===== src/rtl/uart_pkg.sv =====
// uart_pkg: shared widths and scheduler state encoding for the uart tx scheduler
package uart_pkg;
  localparam int UART_BYTE_W = 8;
  localparam int MAX_NREQ = 8;
  localparam int GID_W = 3;
  typedef enum logic {IDLE = 1'b0, GRANT = 1'b1} sched_state_t;
endpackage


===== src/rtl/uart_tx_sched_if.sv =====
// uart_tx_sched_if: requester streams (valid/data/last/ready) and transmitter link (data/load/empty_it); slave = scheduler, master = producers+tx
interface uart_tx_sched_if #(parameter int NREQ = 4);
  logic [NREQ-1:0] req_valid;
  logic [NREQ*8-1:0] req_data;
  logic [NREQ-1:0] req_last;
  logic [NREQ-1:0] req_ready;
  logic [7:0] tx_data;
  logic tx_load;
  logic tx_empty_it;
  modport master (output req_valid, req_data, req_last, tx_empty_it, input req_ready, tx_data, tx_load);
  modport slave (input req_valid, req_data, req_last, tx_empty_it, output req_ready, tx_data, tx_load);
endinterface


===== src/rtl/uart_rr_arbiter.sv =====
// uart_rr_arbiter: combinational round-robin pick; valid/ptr in, any/winner out (first valid at or after ptr, wrapping)
module uart_rr_arbiter import uart_pkg::*; #(
  parameter int NREQ = 4
) (
  input  logic [NREQ-1:0]  valid,
  input  logic [GID_W-1:0] ptr,
  output logic             any,
  output logic [GID_W-1:0] winner
);
  logic [NREQ-1:0] rot;
  logic [GID_W-1:0] off;
  logic [GID_W:0] sum;
  assign rot = NREQ'({valid, valid} >> ptr);
  always_comb begin
    off = '0;
    for (int j = NREQ - 1; j >= 0; j--) if (rot[j]) off = GID_W'(j);
  end
  assign any = |valid;
  assign sum = {1'b0, ptr} + {1'b0, off};
  assign winner = (sum >= (GID_W + 1)'(NREQ)) ? GID_W'(sum - (GID_W + 1)'(NREQ)) : sum[GID_W-1:0];
endmodule


===== src/rtl/uart_tx_sched.sv =====
// uart_tx_sched: round-robin share of one uart tx among NREQ byte streams; clk/rst/cfg_enable in, io bus, grant_active/grant_id/err_timeout out
module uart_tx_sched import uart_pkg::*; #(
  parameter int NREQ = 4,
  parameter int MAX_BURST = 16,
  parameter int IDLE_TO = 64
) (
  input  logic             clk,
  input  logic             rst,
  input  logic             cfg_enable,
  uart_tx_sched_if.slave   io,
  output logic             grant_active,
  output logic [GID_W-1:0] grant_id,
  output logic             err_timeout
);
  sched_state_t state, state_n;
  logic [GID_W-1:0] rr_ptr, rr_n, gid_n, winner, gid_inc;
  logic credit, credit_n, any, act, hs, to, rel, start, sel_valid, sel_last, tx_load_n, err_n;
  logic [7:0] burst_cnt, burst_n;
  logic [9:0] idle_cnt, idle_n;
  logic [UART_BYTE_W-1:0] sel_byte, tx_data_n;
  logic [NREQ-1:0] own;
  uart_rr_arbiter #(.NREQ(NREQ)) arb (.valid(io.req_valid), .ptr(rr_ptr), .any(any), .winner(winner));
  assign own = NREQ'(1) << grant_id;
  assign sel_valid = |(io.req_valid & own);
  assign sel_last = |(io.req_last & own);
  assign sel_byte = UART_BYTE_W'(io.req_data >> {grant_id, 3'b000});
  assign act = (state == GRANT) && cfg_enable;
  assign io.req_ready = (act && credit) ? own : '0;
  assign hs = act && credit && sel_valid;
  assign to = act && !sel_valid && (idle_cnt == 10'(IDLE_TO - 1));
  assign rel = (hs && (sel_last || (burst_cnt + 8'd1 == 8'(MAX_BURST)))) || to;
  assign start = (state == IDLE) && cfg_enable && any;
  assign gid_inc = (grant_id == GID_W'(NREQ - 1)) ? '0 : grant_id + 1'b1;
  assign grant_active = (state == GRANT);
  always_comb begin
    state_n = start ? GRANT : (state == GRANT && (!cfg_enable || rel)) ? IDLE : state;
    gid_n = start ? winner : grant_id;
    rr_n = rel ? gid_inc : rr_ptr;
    credit_n = hs ? 1'b0 : io.tx_empty_it ? 1'b1 : credit;
    burst_n = start ? 8'd0 : hs ? burst_cnt + 8'd1 : burst_cnt;
    idle_n = (start || hs) ? 10'd0 : (act && !sel_valid) ? idle_cnt + 10'd1 : idle_cnt;
    tx_load_n = hs;
    tx_data_n = hs ? sel_byte : io.tx_data;
    err_n = to;
  end
  always_ff @(posedge clk) begin
    if (rst) begin
      state <= IDLE;
      rr_ptr <= '0;
      credit <= 1'b1;
      burst_cnt <= '0;
      idle_cnt <= '0;
      grant_id <= '0;
      io.tx_load <= 1'b0;
      io.tx_data <= '0;
      err_timeout <= 1'b0;
    end else begin
      state <= state_n;
      rr_ptr <= rr_n;
      credit <= credit_n;
      burst_cnt <= burst_n;
      idle_cnt <= idle_n;
      grant_id <= gid_n;
      io.tx_load <= tx_load_n;
      io.tx_data <= tx_data_n;
      err_timeout <= err_n;
    end
  end
endmodule


===== src/flat_wrapper.sv =====
// flat-port wrapper written by rule: the top's interface ports become plain ports
module uart_tx_sched_flat import uart_pkg::*;
#(
  parameter int NREQ = 4,
  parameter int MAX_BURST = 16,
  parameter int IDLE_TO = 64
)
  (clk, rst, cfg_enable, grant_active, grant_id, err_timeout, io_req_valid, io_req_data, io_req_last, io_tx_empty_it, io_req_ready, io_tx_data, io_tx_load);
  uart_tx_sched_if #(.NREQ(NREQ)) io_i ();
  input  logic clk;
  input  logic rst;
  input  logic cfg_enable;
  output logic grant_active;
  output logic [GID_W-1:0] grant_id;
  output logic err_timeout;
  input wire logic [$bits(io_i.req_valid)-1:0] io_req_valid;
  input wire logic [$bits(io_i.req_data)-1:0] io_req_data;
  input wire logic [$bits(io_i.req_last)-1:0] io_req_last;
  input wire logic [$bits(io_i.tx_empty_it)-1:0] io_tx_empty_it;
  output wire logic [$bits(io_i.req_ready)-1:0] io_req_ready;
  output wire logic [$bits(io_i.tx_data)-1:0] io_tx_data;
  output wire logic [$bits(io_i.tx_load)-1:0] io_tx_load;
  assign io_i.req_valid = io_req_valid;
  assign io_i.req_data = io_req_data;
  assign io_i.req_last = io_req_last;
  assign io_i.tx_empty_it = io_tx_empty_it;
  assign io_req_ready = io_i.req_ready;
  assign io_tx_data = io_i.tx_data;
  assign io_tx_load = io_i.tx_load;
  uart_tx_sched #(.NREQ(NREQ), .MAX_BURST(MAX_BURST), .IDLE_TO(IDLE_TO)) u_core (.clk(clk), .rst(rst), .cfg_enable(cfg_enable), .io(io_i), .grant_active(grant_active), .grant_id(grant_id), .err_timeout(err_timeout));
endmodule

===== config.mk =====
export PLATFORM = asap7
export DESIGN_NAME = uart_tx_sched_flat
export DESIGN_NICKNAME = d
export VERILOG_FILES = /design/src/rtl/uart_pkg.sv /design/src/rtl/uart_tx_sched_if.sv /design/src/rtl/uart_rr_arbiter.sv /design/src/rtl/uart_tx_sched.sv /design/src/flat_wrapper.sv
export SDC_FILE = /design/constraint.sdc
export NUM_CORES = 1
export LEC_CHECK = 0
export BUFFER_PORTS_ARGS = -buffer_cell BUFx2_ASAP7_75t_R
export CAP_MARGIN = 20
export CORE_MARGIN = 1
export CORE_UTILIZATION = 54
export CORNER = TC
export DETAILED_ROUTE_END_ITERATION = 16
export PLACE_DENSITY = 0.82
export SLEW_MARGIN = 20
export SYNTH_ARGS = -nofsm -noshare
export SYNTH_HDL_FRONTEND = slang
export SYNTH_SLANG_ARGS = --single-unit

===== constraint.sdc =====
# times in ps, capacitances in fF
create_clock -name clk -period 510 [get_ports clk]
set_input_delay 153 -clock clk [delete_from_list [all_inputs] [get_ports clk]]
set_output_delay 153 -clock clk [all_outputs]
set_load 2 [all_outputs]

==> results of run 1 <==
area by class of cell:
| type | count | area (um2) | area share [%] |
|---|---|---|---|
| inverters | 28 | 1.22 | 3.36 |
| repair buffers | 64 | 4.72 | 12.9 |
| tie cells | 1 | 0.0437 | 0.120 |
| multi-input cells | 179 | 18.0 | 49.3 |
| clock inverters | 2 | 0.175 | 0.479 |
| flip-flops and latches | 35 | 10.2 | 28.0 |
| clock buffers | 6 | 0.569 | 1.56 |
| well taps | 54 | 1.57 | 4.31 |
layout by cell type (no fill, tap or decap), drive strengths merged, types with 7 or more instances in the layout:
cell type / n
OR2: 11
BUF: 70
AND3: 19
OA211: 18
NAND2: 18
DFFHQN: 35
AND2: 27
INV: 30
OR3: 8
AO21: 24
OA21: 12
OAI21: 7
XOR2: 8
OR5: 8
per-layer routing:
metal | GRT usage (%) | vias to the layer above
M3 | 14.6 | 145
M6 | 0 | 0
M7 | 0 | -
M5 | 4.46 | 0
M1 | - | 997
M4 | 3.77 | 35
M2 | 18.4 | 1259
Yosys cell counts (all sizes together), types with 2 or more instances:
cell type  instances
BUF               17
XOR2               8
AO21              24
OAI21              7
OR2               11
AND4               5
NAND2             18
OR4                5
AND2              27
DFFHQN            35
OA211             18
NOR2               3
OA21              12
AND3              19
AOI21              2
OR3                8
OR5                8
INV               28
flip-flops by register name, indices dropped and copies added, names as in the netlist:
name                 flops
u_core.err_timeout       1
u_core.rr_ptr            3
u_core.burst_cnt         8
u_core.grant_active      1
u_core.idle_cnt         10
u_core.credit            1
u_core.io.tx_load        1
u_core.grant_id          2
u_core.io.tx_data        8
worst register-to-register path: stages, from the launching register on:
cell	delay, ps
DFFHQNx1	101
INVx1	26
OA211x2	48
OR5x1	83
OR5x1	63
XOR2x2	38
AND2x4	18
metrics by stage:
step | instances | cell area, um2 | worst slack, ps
2_1_floorplan | 260 | 30.8 | 94.8
3_3_place_gp | 361 | 35.8 | 64.4
3_5_place_dp | 361 | 35.8 | 60.1
4_1_cts | 369 | 36.5 | 66.9
5_1_grt | 369 | 36.5 | 55.7
6_report | 369 | 36.5 | 67.3
worst paths after layout:
kind | start | to | slack (ps) | cells past startpoint
setup / recovery | u_core.grant_id[1] | io_req_ready[2] | 67 | 4
setup reg to reg | u_core.grant_id[0] | u_core.burst_cnt[7] | 121 | 6
hold / removal | u_core.burst_cnt[6] | u_core.burst_cnt[6] | 68 | 2
hold reg to reg | u_core.burst_cnt[6] | u_core.burst_cnt[6] | 68 | 2
report_power, final:
group	switching [mW]	internal, mW
clock	0.0295	0.0203
sequential	0.00279	0.0835
combinational	0.0181	0.0244
cell families (layout without fill, tap and decap cells):
group | after synthesis | in the layout
AND/OR/NAND/NOR | 105 | 105
other | 1 | 1
XOR/XNOR | 9 | 9
AO/OA/AOI/OAI | 65 | 65
buffers and inverters | 45 | 100
flip-flops | 35 | 35
==> results.md, run 1 <==
- Main combinational cell family by area after synthesis: simple AND/OR/NAND/NOR gates
- Outcome: finished clean
- Clock sink count: 35
- Area Overhead vs Synth: 18.5%
- Slowest-stage cell, CP: DFFHQNx1
- CP top delay family: buffers and inverters
- Maximum VDD drop: 1.18 mV
- Die area: 91.3 um2
- Longest Clk Path Bufs: 2
- Clock Pin Slew Worst Setup and Hold Paths: 36 ps
- CTS resizes: 0
- Antenna Nets Post-Route: 0
- Leak pwr: 33.0 nW
- CP Capture Type: output pin
- Final setup TNS: 0 ps
- Routed vias/inst: 6.60
- Fmax: 2260 MHz
- MaxCap Viol Count: 0
- Fin Hold WS: 67.8 ps
- #FFs+latches synth: 35
- Initial DRC Count: 41
- Top flip-flop cell by instance count after synthesis: DFFHQNx1
- Adder-Cell Fraction of Synth Area: 0%
- Crit share post-route: 86.8%
- Layout cell share with drive strength beyond 1: 47.6%
- Largest net degree at the start of global routing: 23
- Total power: 179 uW
- Final nets: 358
- Register area share after synthesis: 33.1%
- Wl on M2: 222 um
- Slew headroom: 66.7%
- XOR/XNOR share of the synthesized area: 4.69%
- Iteration count of the initial detailed-routing pass: 2
- Simple-Gate Fraction of Synth Area: 31.5%
- Distinct cells, synth: 26
- Post-Syn Area: 30.8 um2
- Wire length on M3: 254 um
- Fin crit period: 443 ps
- Chip width: 9.55 um
- Max Fanout on Critical Path: 22
- WL final: 577 um
- Clk root buf: BUFx2
- WP data arrival: 290 ps
- Setup Buffers After CTS: 0
- Synth warn: 1
- TritonCTS Buffers: 5
- Die height: 9.55 um
- DRC violations left: 0
- Worst Max-Slew Pin Slew: 107 ps
- M4 routed WL: 63 um
- Skew final: 5.87 ps
- Final core area utilization: 66.7%
- Count of pins over their slew limit: 0
- Number of global-route vias before repair: 2356
- Fillers: 336
- CTS hold repair buffers: 0
- Synthesized Nets: 304
- Initial Util: 56.3%
- Compound-Gate Fraction of Synth Area: 22.2%
- Slowest stage delay, CP: 79 ps
- Std-Cell Rows: 27
- H-tree depth: 2
- Wirelength per Cell: 1.56 um
- RSZ-0062 raised after global routing: false
- Worst Hold Class: flip-flop to flip-flop
- Synth Instances: 260
- Top post-synthesis cells by area: DFFHQNx1 (33%), AND2x2 (7.4%), AO21x1 (6.8%)
- Synth area leader: DFFHQNx1
- Worst-skew pair later-pin latency: 54 ps
- Total vias in the final route: 2436
- Diodes inserted: 0
- Synth top area share: 33.1%
- Syn avg cell area: 0.118 um2
- Post-synth ARST share: 0%
- Pwr/cell area: 4890 nW/um2
- Final hold viol count: 0
- Routability congestion estimate from global placement: 0.551
- Grt ovf: 0
- All-layer global routing usage: 8.34%
- Cell chain of the critical path: BUFx3 -> INVx1 -> AND3x1 -> BUFx2
- CTS tree: built
- Crit path buf inv count: 3
- First-pass GRT wire length: 992 um
- Port Buffers: 60
- Final setup viols: 0
- CP required: 357 ps
- DPL Wire Length: 459 um
- Top sig layer: M5
- Startpoint Class: flip-flop
- Worst setup path class: flip-flop to output pin
- Ports: 62
- Core area: 54.7 um2
No activity file was read; power rests on OpenSTA's default activity.
==> run 2: changes to the inputs <==
--- a/config.mk
+++ b/config.mk
@@ -12,7 +12,7 @@
 export CORNER = TC
 export DETAILED_ROUTE_END_ITERATION = 16
 export PLACE_DENSITY = 0.82
-export SLEW_MARGIN = 20
+export SLEW_MARGIN = 10
 export SYNTH_ARGS = -nofsm -noshare
 export SYNTH_HDL_FRONTEND = slang
 export SYNTH_SLANG_ARGS = --single-unit
==> constraint.sdc (replaced) <==
# times in ps, capacitances in fF
create_clock -name clk -period 510 [get_ports clk]
set_input_delay 153 -clock clk [delete_from_list [all_inputs] [get_ports clk]]
set_output_delay 153 -clock clk [all_outputs]
set_load 0.5 [all_outputs]
==> run 2 against run 1 <==
Compared with the run above: combinational power fell by 3%; worst setup slack improved by 3.6 ps; maximum frequency rose by 0.82%; register-to-register slack barely moved; via count fell by 0.33%; first-iteration DRC count fell by 24%; core utilization rose by 1.3 points; total power rose by 20%; clock skew rose by 0.43 ps; worst hold slack improved by 0.62 ps; die area did not move; flip-flop and latch count did not move; largest power group is now the clock network.
==> results.md, run 2 (synthesis results as in run 1) <==
- Slew headroom: 65.6% (-1.0 points)
- Leak pwr: 34.3 nW (+3.7%)
- Worst-skew pair later-pin latency: 55 ps (about the same)
- MaxCap Viol Count: 0 (unchanged)
- H-tree depth: 2 (unchanged)
- Core area: 54.7 um2 (unchanged)
- Maximum VDD drop: 1.92 mV (+62%)
- Std-Cell Rows: 27 (unchanged)
- Fin Hold WS: 68.4 ps (+0.623 ps)
- Final setup viols: 0 (unchanged)
- Initial DRC Count: 31 (-24%)
- DRC violations left: 0 (unchanged)
- Longest Clk Path Bufs: 2 (unchanged)
- Commonest non-fill, non-tap cells in the layout: BUFx2 (65), DFFHQNx1 (35), INVx1 (28), AND2x2 (26), AO21x1 (24)
- Fmax: 2280 MHz (+0.82%)
- Post-Layout Inst Area: 37.2 um2 (+1.9%)
- Layout cell share with drive strength beyond 1: 47.6% (unchanged)
- Die height: 9.55 um (unchanged)
- Final core area utilization: 68.0% (+1.3 points)
- Routed vias/inst: 6.58 (-0.33%)
- Crit share post-route: 86.1% (-0.71 points)
- CTS hold repair buffers: 0 (unchanged)
- Number of global-route vias before repair: 2342 (-0.59%)
- Die area: 91.3 um2 (unchanged)
- Iteration count of the initial detailed-routing pass: 3 (+1)
- Fin crit period: 439 ps (-3.60 ps)
- Ports: 62 (unchanged)
- Area Overhead vs Synth: 20.7%
- Max Fanout on Critical Path: 22 (unchanged)
- Clk root buf: BUFx2
- Skew final: 6.30 ps (+0.426 ps)
- Worst Hold Class: flip-flop to flip-flop
- TritonCTS Buffers: 5 (unchanged)
- Setup ws final: 70.9 ps (+3.60 ps)
- DP Area: 35.8 um2 (unchanged)
- Wire length on M3: 263 um (+3.5%)
- Routability congestion estimate from global placement: 0.552 (about the same)
- Final hold viol count: 0 (unchanged)
- Placed insts: 361 (unchanged)
- CP Capture Type: output pin
- Total power: 214 uW (+20%)
- Final setup TNS: 0 ps (unchanged)
- Antenna Nets Post-Route: 0 (unchanged)
- Final nets: 358 (unchanged)
- DPL Wire Length: 459 um (about the same)
- Startpoint Class: flip-flop
- Wirelength per Cell: 1.56 um (unchanged)
- Port Buffers: 60 (unchanged)
- Clock Pin Slew Worst Setup and Hold Paths: 38 ps (+2 ps)
- CTS resizes: 0 (unchanged)
- Pwr/cell area: 5760 nW/um2 (+18%)
- Largest net degree at the start of global routing: 23 (unchanged)
- M4 routed WL: 70 um (+11%)
- Most flops, register: u_core.idle_cnt
- RSZ-0062 raised after global routing: false
- All-layer global routing usage: 8.29% (-0.055 points)
- Max FFs per register: 10 (unchanged)
- First-pass GRT wire length: 980 um (-1.2%)
- Non-Filler Instances: 369 (unchanged)
- CTS tree: built
- Clock sink count: 35 (unchanged)
- Cell chain of the critical path: BUFx3 -> INVx1 -> BUFx3 -> BUFx2
- Grt ovf: 0 (unchanged)
- Worst Max-Slew Pin Slew: 110 ps (+3.35 ps)
- Pre-CTS setup slack: 62.5 ps (+2.38 ps)
- Count of pins over their slew limit: 0 (unchanged)
- Total vias in the final route: 2428 (-0.33%)
- CP dominant cell by count: BUFx3
- Most common cell after layout, fill and taps aside: BUFx2
- Worst setup path class: flip-flop to output pin
- WL final: 577 um (unchanged)
- Setup Buffers After CTS: 0 (unchanged)
- Slowest stage delay, CP: 81 ps (+2 ps)
- Top flop regs: u_core.idle_cnt: 10 flops, u_core.burst_cnt: 8 flops, u_core.io.tx_data: 8 flops
- Wl on M2: 208 um (-6.3%)
- Outcome: finished clean
- WP data arrival: 286 ps (-4 ps)
- FF-to-FF setup slack: 121 ps (about the same)
- Chip width: 9.55 um (unchanged)
- Initial Util: 56.3% (unchanged)
- CP required: 357 ps (about the same)
- Slowest-stage cell, CP: DFFHQNx1
- Diodes inserted: 0 (unchanged)
[run 2: path summary, 6_finish.rpt]
path / from / to / cells past startpoint
min: u_core.idle_cnt[8] / u_core.idle_cnt[8] / 2
max reg2reg: u_core.grant_id[0] / u_core.burst_cnt[7] / 6
min reg2reg: u_core.idle_cnt[8] / u_core.idle_cnt[8] / 2
max: u_core.grant_id[1] / grant_id[1] / 4
[run 2: critical path: cells and delay by family (launching register included)]
kind,cells,cell delay [ps]
buffers and inverters,4,147
flip-flops,1,81
[run 2: layout make-up]
type	instances	area, um2
well taps	54	1.57
fillers	313	17.5
tie cells	1	0.0437
inverters	28	1.22
flip-flops and latches	35	10.2
clock buffers	8	1.44
multi-input cells	179	18.0
repair buffers	64	4.72
[run 2: power by group]
group / internal, mW / total, mW / switching (mW)
logic: 0.0244 / 0.0414 / 0.0169
registers: 0.0835 / 0.0863 / 0.00281
clock network: 0.0569 / 0.0866 / 0.0297
[run 2: per-layer routing]
metal / part of all wire [%] / track usage [%]
M5: 6.1 / 4.03
M6: 0 / 0
M4: 12 / 4.09
M2: 36 / 17.4
M3: 46 / 15.3
M7: 0 / 0
==> run 3: changes to the inputs <==
--- a/config.mk
+++ b/config.mk
@@ -5,7 +5,7 @@
 export SDC_FILE = /design/constraint.sdc
 export NUM_CORES = 1
 export LEC_CHECK = 0
-export BUFFER_PORTS_ARGS = -buffer_cell BUFx2_ASAP7_75t_R
+export BUFFER_PORTS_ARGS = -buffer_cell BUFx3_ASAP7_75t_R
 export CAP_MARGIN = 20
 export CORE_MARGIN = 1
 export CORE_UTILIZATION = 54
==> run 3 against run 2 <==
Compared with the run above: first-iteration DRC count is 42% higher; via count shrank 1.3%; combinational power up 9.2%; final area is 1.5% higher; clock skew is 0.65 ps lower; core utilization up 1.0 points; sequential power decreased by 0.9%; routed wire length shrank 0.69%; flip-flop and latch count stayed put; critical path depth stayed put; final cell count rose by 0.27%.
==> results.md, run 3 (synthesis results as in run 1) <==
- Outcome: finished clean
- WP data arrival: 284 ps (-2 ps)
- Total power: 194 uW (-9.3%)
- Final setup viols: 0 (unchanged)
- Area Overhead vs Synth: 22.5%
- Setup Buffers After CTS: 0 (unchanged)
- Worst setup path class: flip-flop to output pin
- Wirelength per Cell: 1.55 um (-0.96%)
- Reg area: 10.2 um2 (unchanged)
- Clk root buf: BUFx2
- Top flop regs: u_core.idle_cnt: 10 flops, u_core.burst_cnt: 8 flops, u_core.io.tx_data: 8 flops
- Skew final: 5.65 ps (-0.654 ps)
- Iteration count of the initial detailed-routing pass: 3 (unchanged)
- Leak pwr: 36.1 nW (+5.4%)
- Most flops, register: u_core.idle_cnt
- Pwr/cell area: 5150 nW/um2 (-11%)
- Slew headroom: 72.4% (+6.7 points)
- Longest Clk Path Bufs: 2 (unchanged)
- Routed vias/inst: 6.48 (-1.6%)
- Final nets: 359 (+0.28%)
- Cell chain of the critical path: BUFx3 -> INVx1 -> BUFx3 -> BUFx3
- All-layer global routing usage: 8.17% (-0.11 points)
- Slowest-stage cell, CP: DFFHQNx1
- CTS tree: built
- Largest net degree at the start of global routing: 22 (-4.3%)
- Core area: 54.7 um2 (unchanged)
- Fillers: 301 (-3.8%)
- CTS resizes: 0 (unchanged)
- Pre-CTS setup slack: 55.4 ps (-7.07 ps)
- Max FFs per register: 10 (unchanged)
- Final core area utilization: 69.0% (+1.0 points)
- First-pass GRT wire length: 963 um (-1.7%)
- Fin crit period: 437 ps (-1.97 ps)
- Routability congestion estimate from global placement: 0.562 (+1.8%)
- Final setup TNS: 0 ps (unchanged)
- Slowest stage delay, CP: 80 ps (about the same)
- Most common cell after layout, fill and taps aside: BUFx3
- Count of pins over their slew limit: 0 (unchanged)
- Ports: 62 (unchanged)
- DRC violations left: 0 (unchanged)
- Port Buffers: 60 (unchanged)
- Setup ws final: 72.8 ps (+1.97 ps)
- Initial Util: 56.3% (unchanged)
- Std-Cell Rows: 27 (unchanged)
- Startpoint Class: flip-flop
- Grt ovf: 0 (unchanged)
- Worst-skew pair later-pin latency: 53 ps (-2 ps)
- RSZ-0062 raised after global routing: false
- CTS hold repair buffers: 0 (unchanged)
- Die area: 91.3 um2 (unchanged)
- Multi-input gate area: 18.0 um2 (unchanged)
- Chip width: 9.55 um (unchanged)
- Total vias in the final route: 2396 (-1.3%)
- Clock Pin Slew Worst Setup and Hold Paths: 35 ps (-3 ps)
- Non-Filler Instances: 370 (+0.27%)
- Layout cell share with drive strength beyond 1: 47.8% (+0.17 points)
- CP Capture Type: output pin
- Die height: 9.55 um (unchanged)
- Final hold viol count: 0 (unchanged)
- DPL Wire Length: 457 um (-0.41%)
- Commonest non-fill, non-tap cells in the layout: BUFx3 (65), DFFHQNx1 (35), INVx1 (28), AND2x2 (26), AO21x1 (24)
- Max Fanout on Critical Path: 21 (-4.5%)
- Clock sink count: 35 (unchanged)
- Worst R2R Path Depth: 8 (+2)
- Fmax: 2290 MHz (+0.45%)
- Worst Hold Depth: 2 (unchanged)
- Diodes inserted: 0 (unchanged)
- Placed insts: 362 (+0.28%)
- Worst Max-Slew Pin Slew: 88.4 ps (-21.6 ps)
- H-tree depth: 2 (unchanged)
- CP dominant cell by count: BUFx3
- TritonCTS Buffers: 5 (unchanged)
- Worst Hold Class: flip-flop to flip-flop
- Maximum VDD drop: 2.26 mV (+18%)
- WL final: 573 um (-0.69%)
- MaxCap Viol Count: 0 (unchanged)
- Antenna Nets Post-Route: 0 (unchanged)
- Initial DRC Count: 44 (+42%)
- CP required: 357 ps (about the same)
- Crit share post-route: 85.7% (-0.39 points)
- Number of global-route vias before repair: 2265 (-3.3%)
## run 3: changes by cell type in the layout (fill, tap and decap cells not counted)
| cell | delta |
|---|---|
| BUFx24 | -1 |
| BUFx3 | +61 |
| BUFx10 | -1 |
| BUFx4f | +2 |
| BUFx2 | -60 |
## run 3: per-stage QoR
stage | instance area [um2] | hold WS, ps
finish | 37.7 | 68.6
global route | 37.7 | 70.5
CTS | 37.7 | 68.2
detailed placement | 36.7 | 69.0
global placement | 36.7 | 68.6
floorplan | 30.8 | 65.8
## run 3: routing by layer
metal / global-route usage (%) / vias up / wire (um)
M6: 0 / 0 / 0
M7: 0 / - / 0
M5: 4.22 / 0 / 38
M4: 4.04 / 37 / 63
M2: 17.7 / 1228 / 219
M1: - / 999 / -
M3: 14.4 / 132 / 251
## run 3: worst paths after layout
check                       from             endpoint  slack [ps]
max reg2reg   u_core.grant_id[0]  u_core.burst_cnt[5]         139
min          u_core.burst_cnt[1]  u_core.burst_cnt[1]          69
min reg2reg  u_core.burst_cnt[1]  u_core.burst_cnt[1]          69
max           u_core.grant_id[1]          grant_id[1]          73
## run 3: worst max-delay path, delay by kind of cell, from the launching register on
family   cells  cell delay, ps
buf+inv      4             149
flops        1              80
## run 3: final cells by class
cell class                      instances  area share, %
Tie cell                                1          0.116
Sequential cell                        35           27.0
Tap cell                               54           4.17
Inverter                               28           3.24
Clock buffer                            8           2.74
Multi-Input combinational cell        179           47.6
Timing Repair Buffer                   65           15.1
## run 3: power breakdown
group | leakage (nW) | switching [mW] | internal (mW)
Combinational | 27.1 | 0.0179 | 0.0272
Clock | 1.33 | 0.0273 | 0.0365
Sequential | 7.69 | 0.00196 | 0.0835
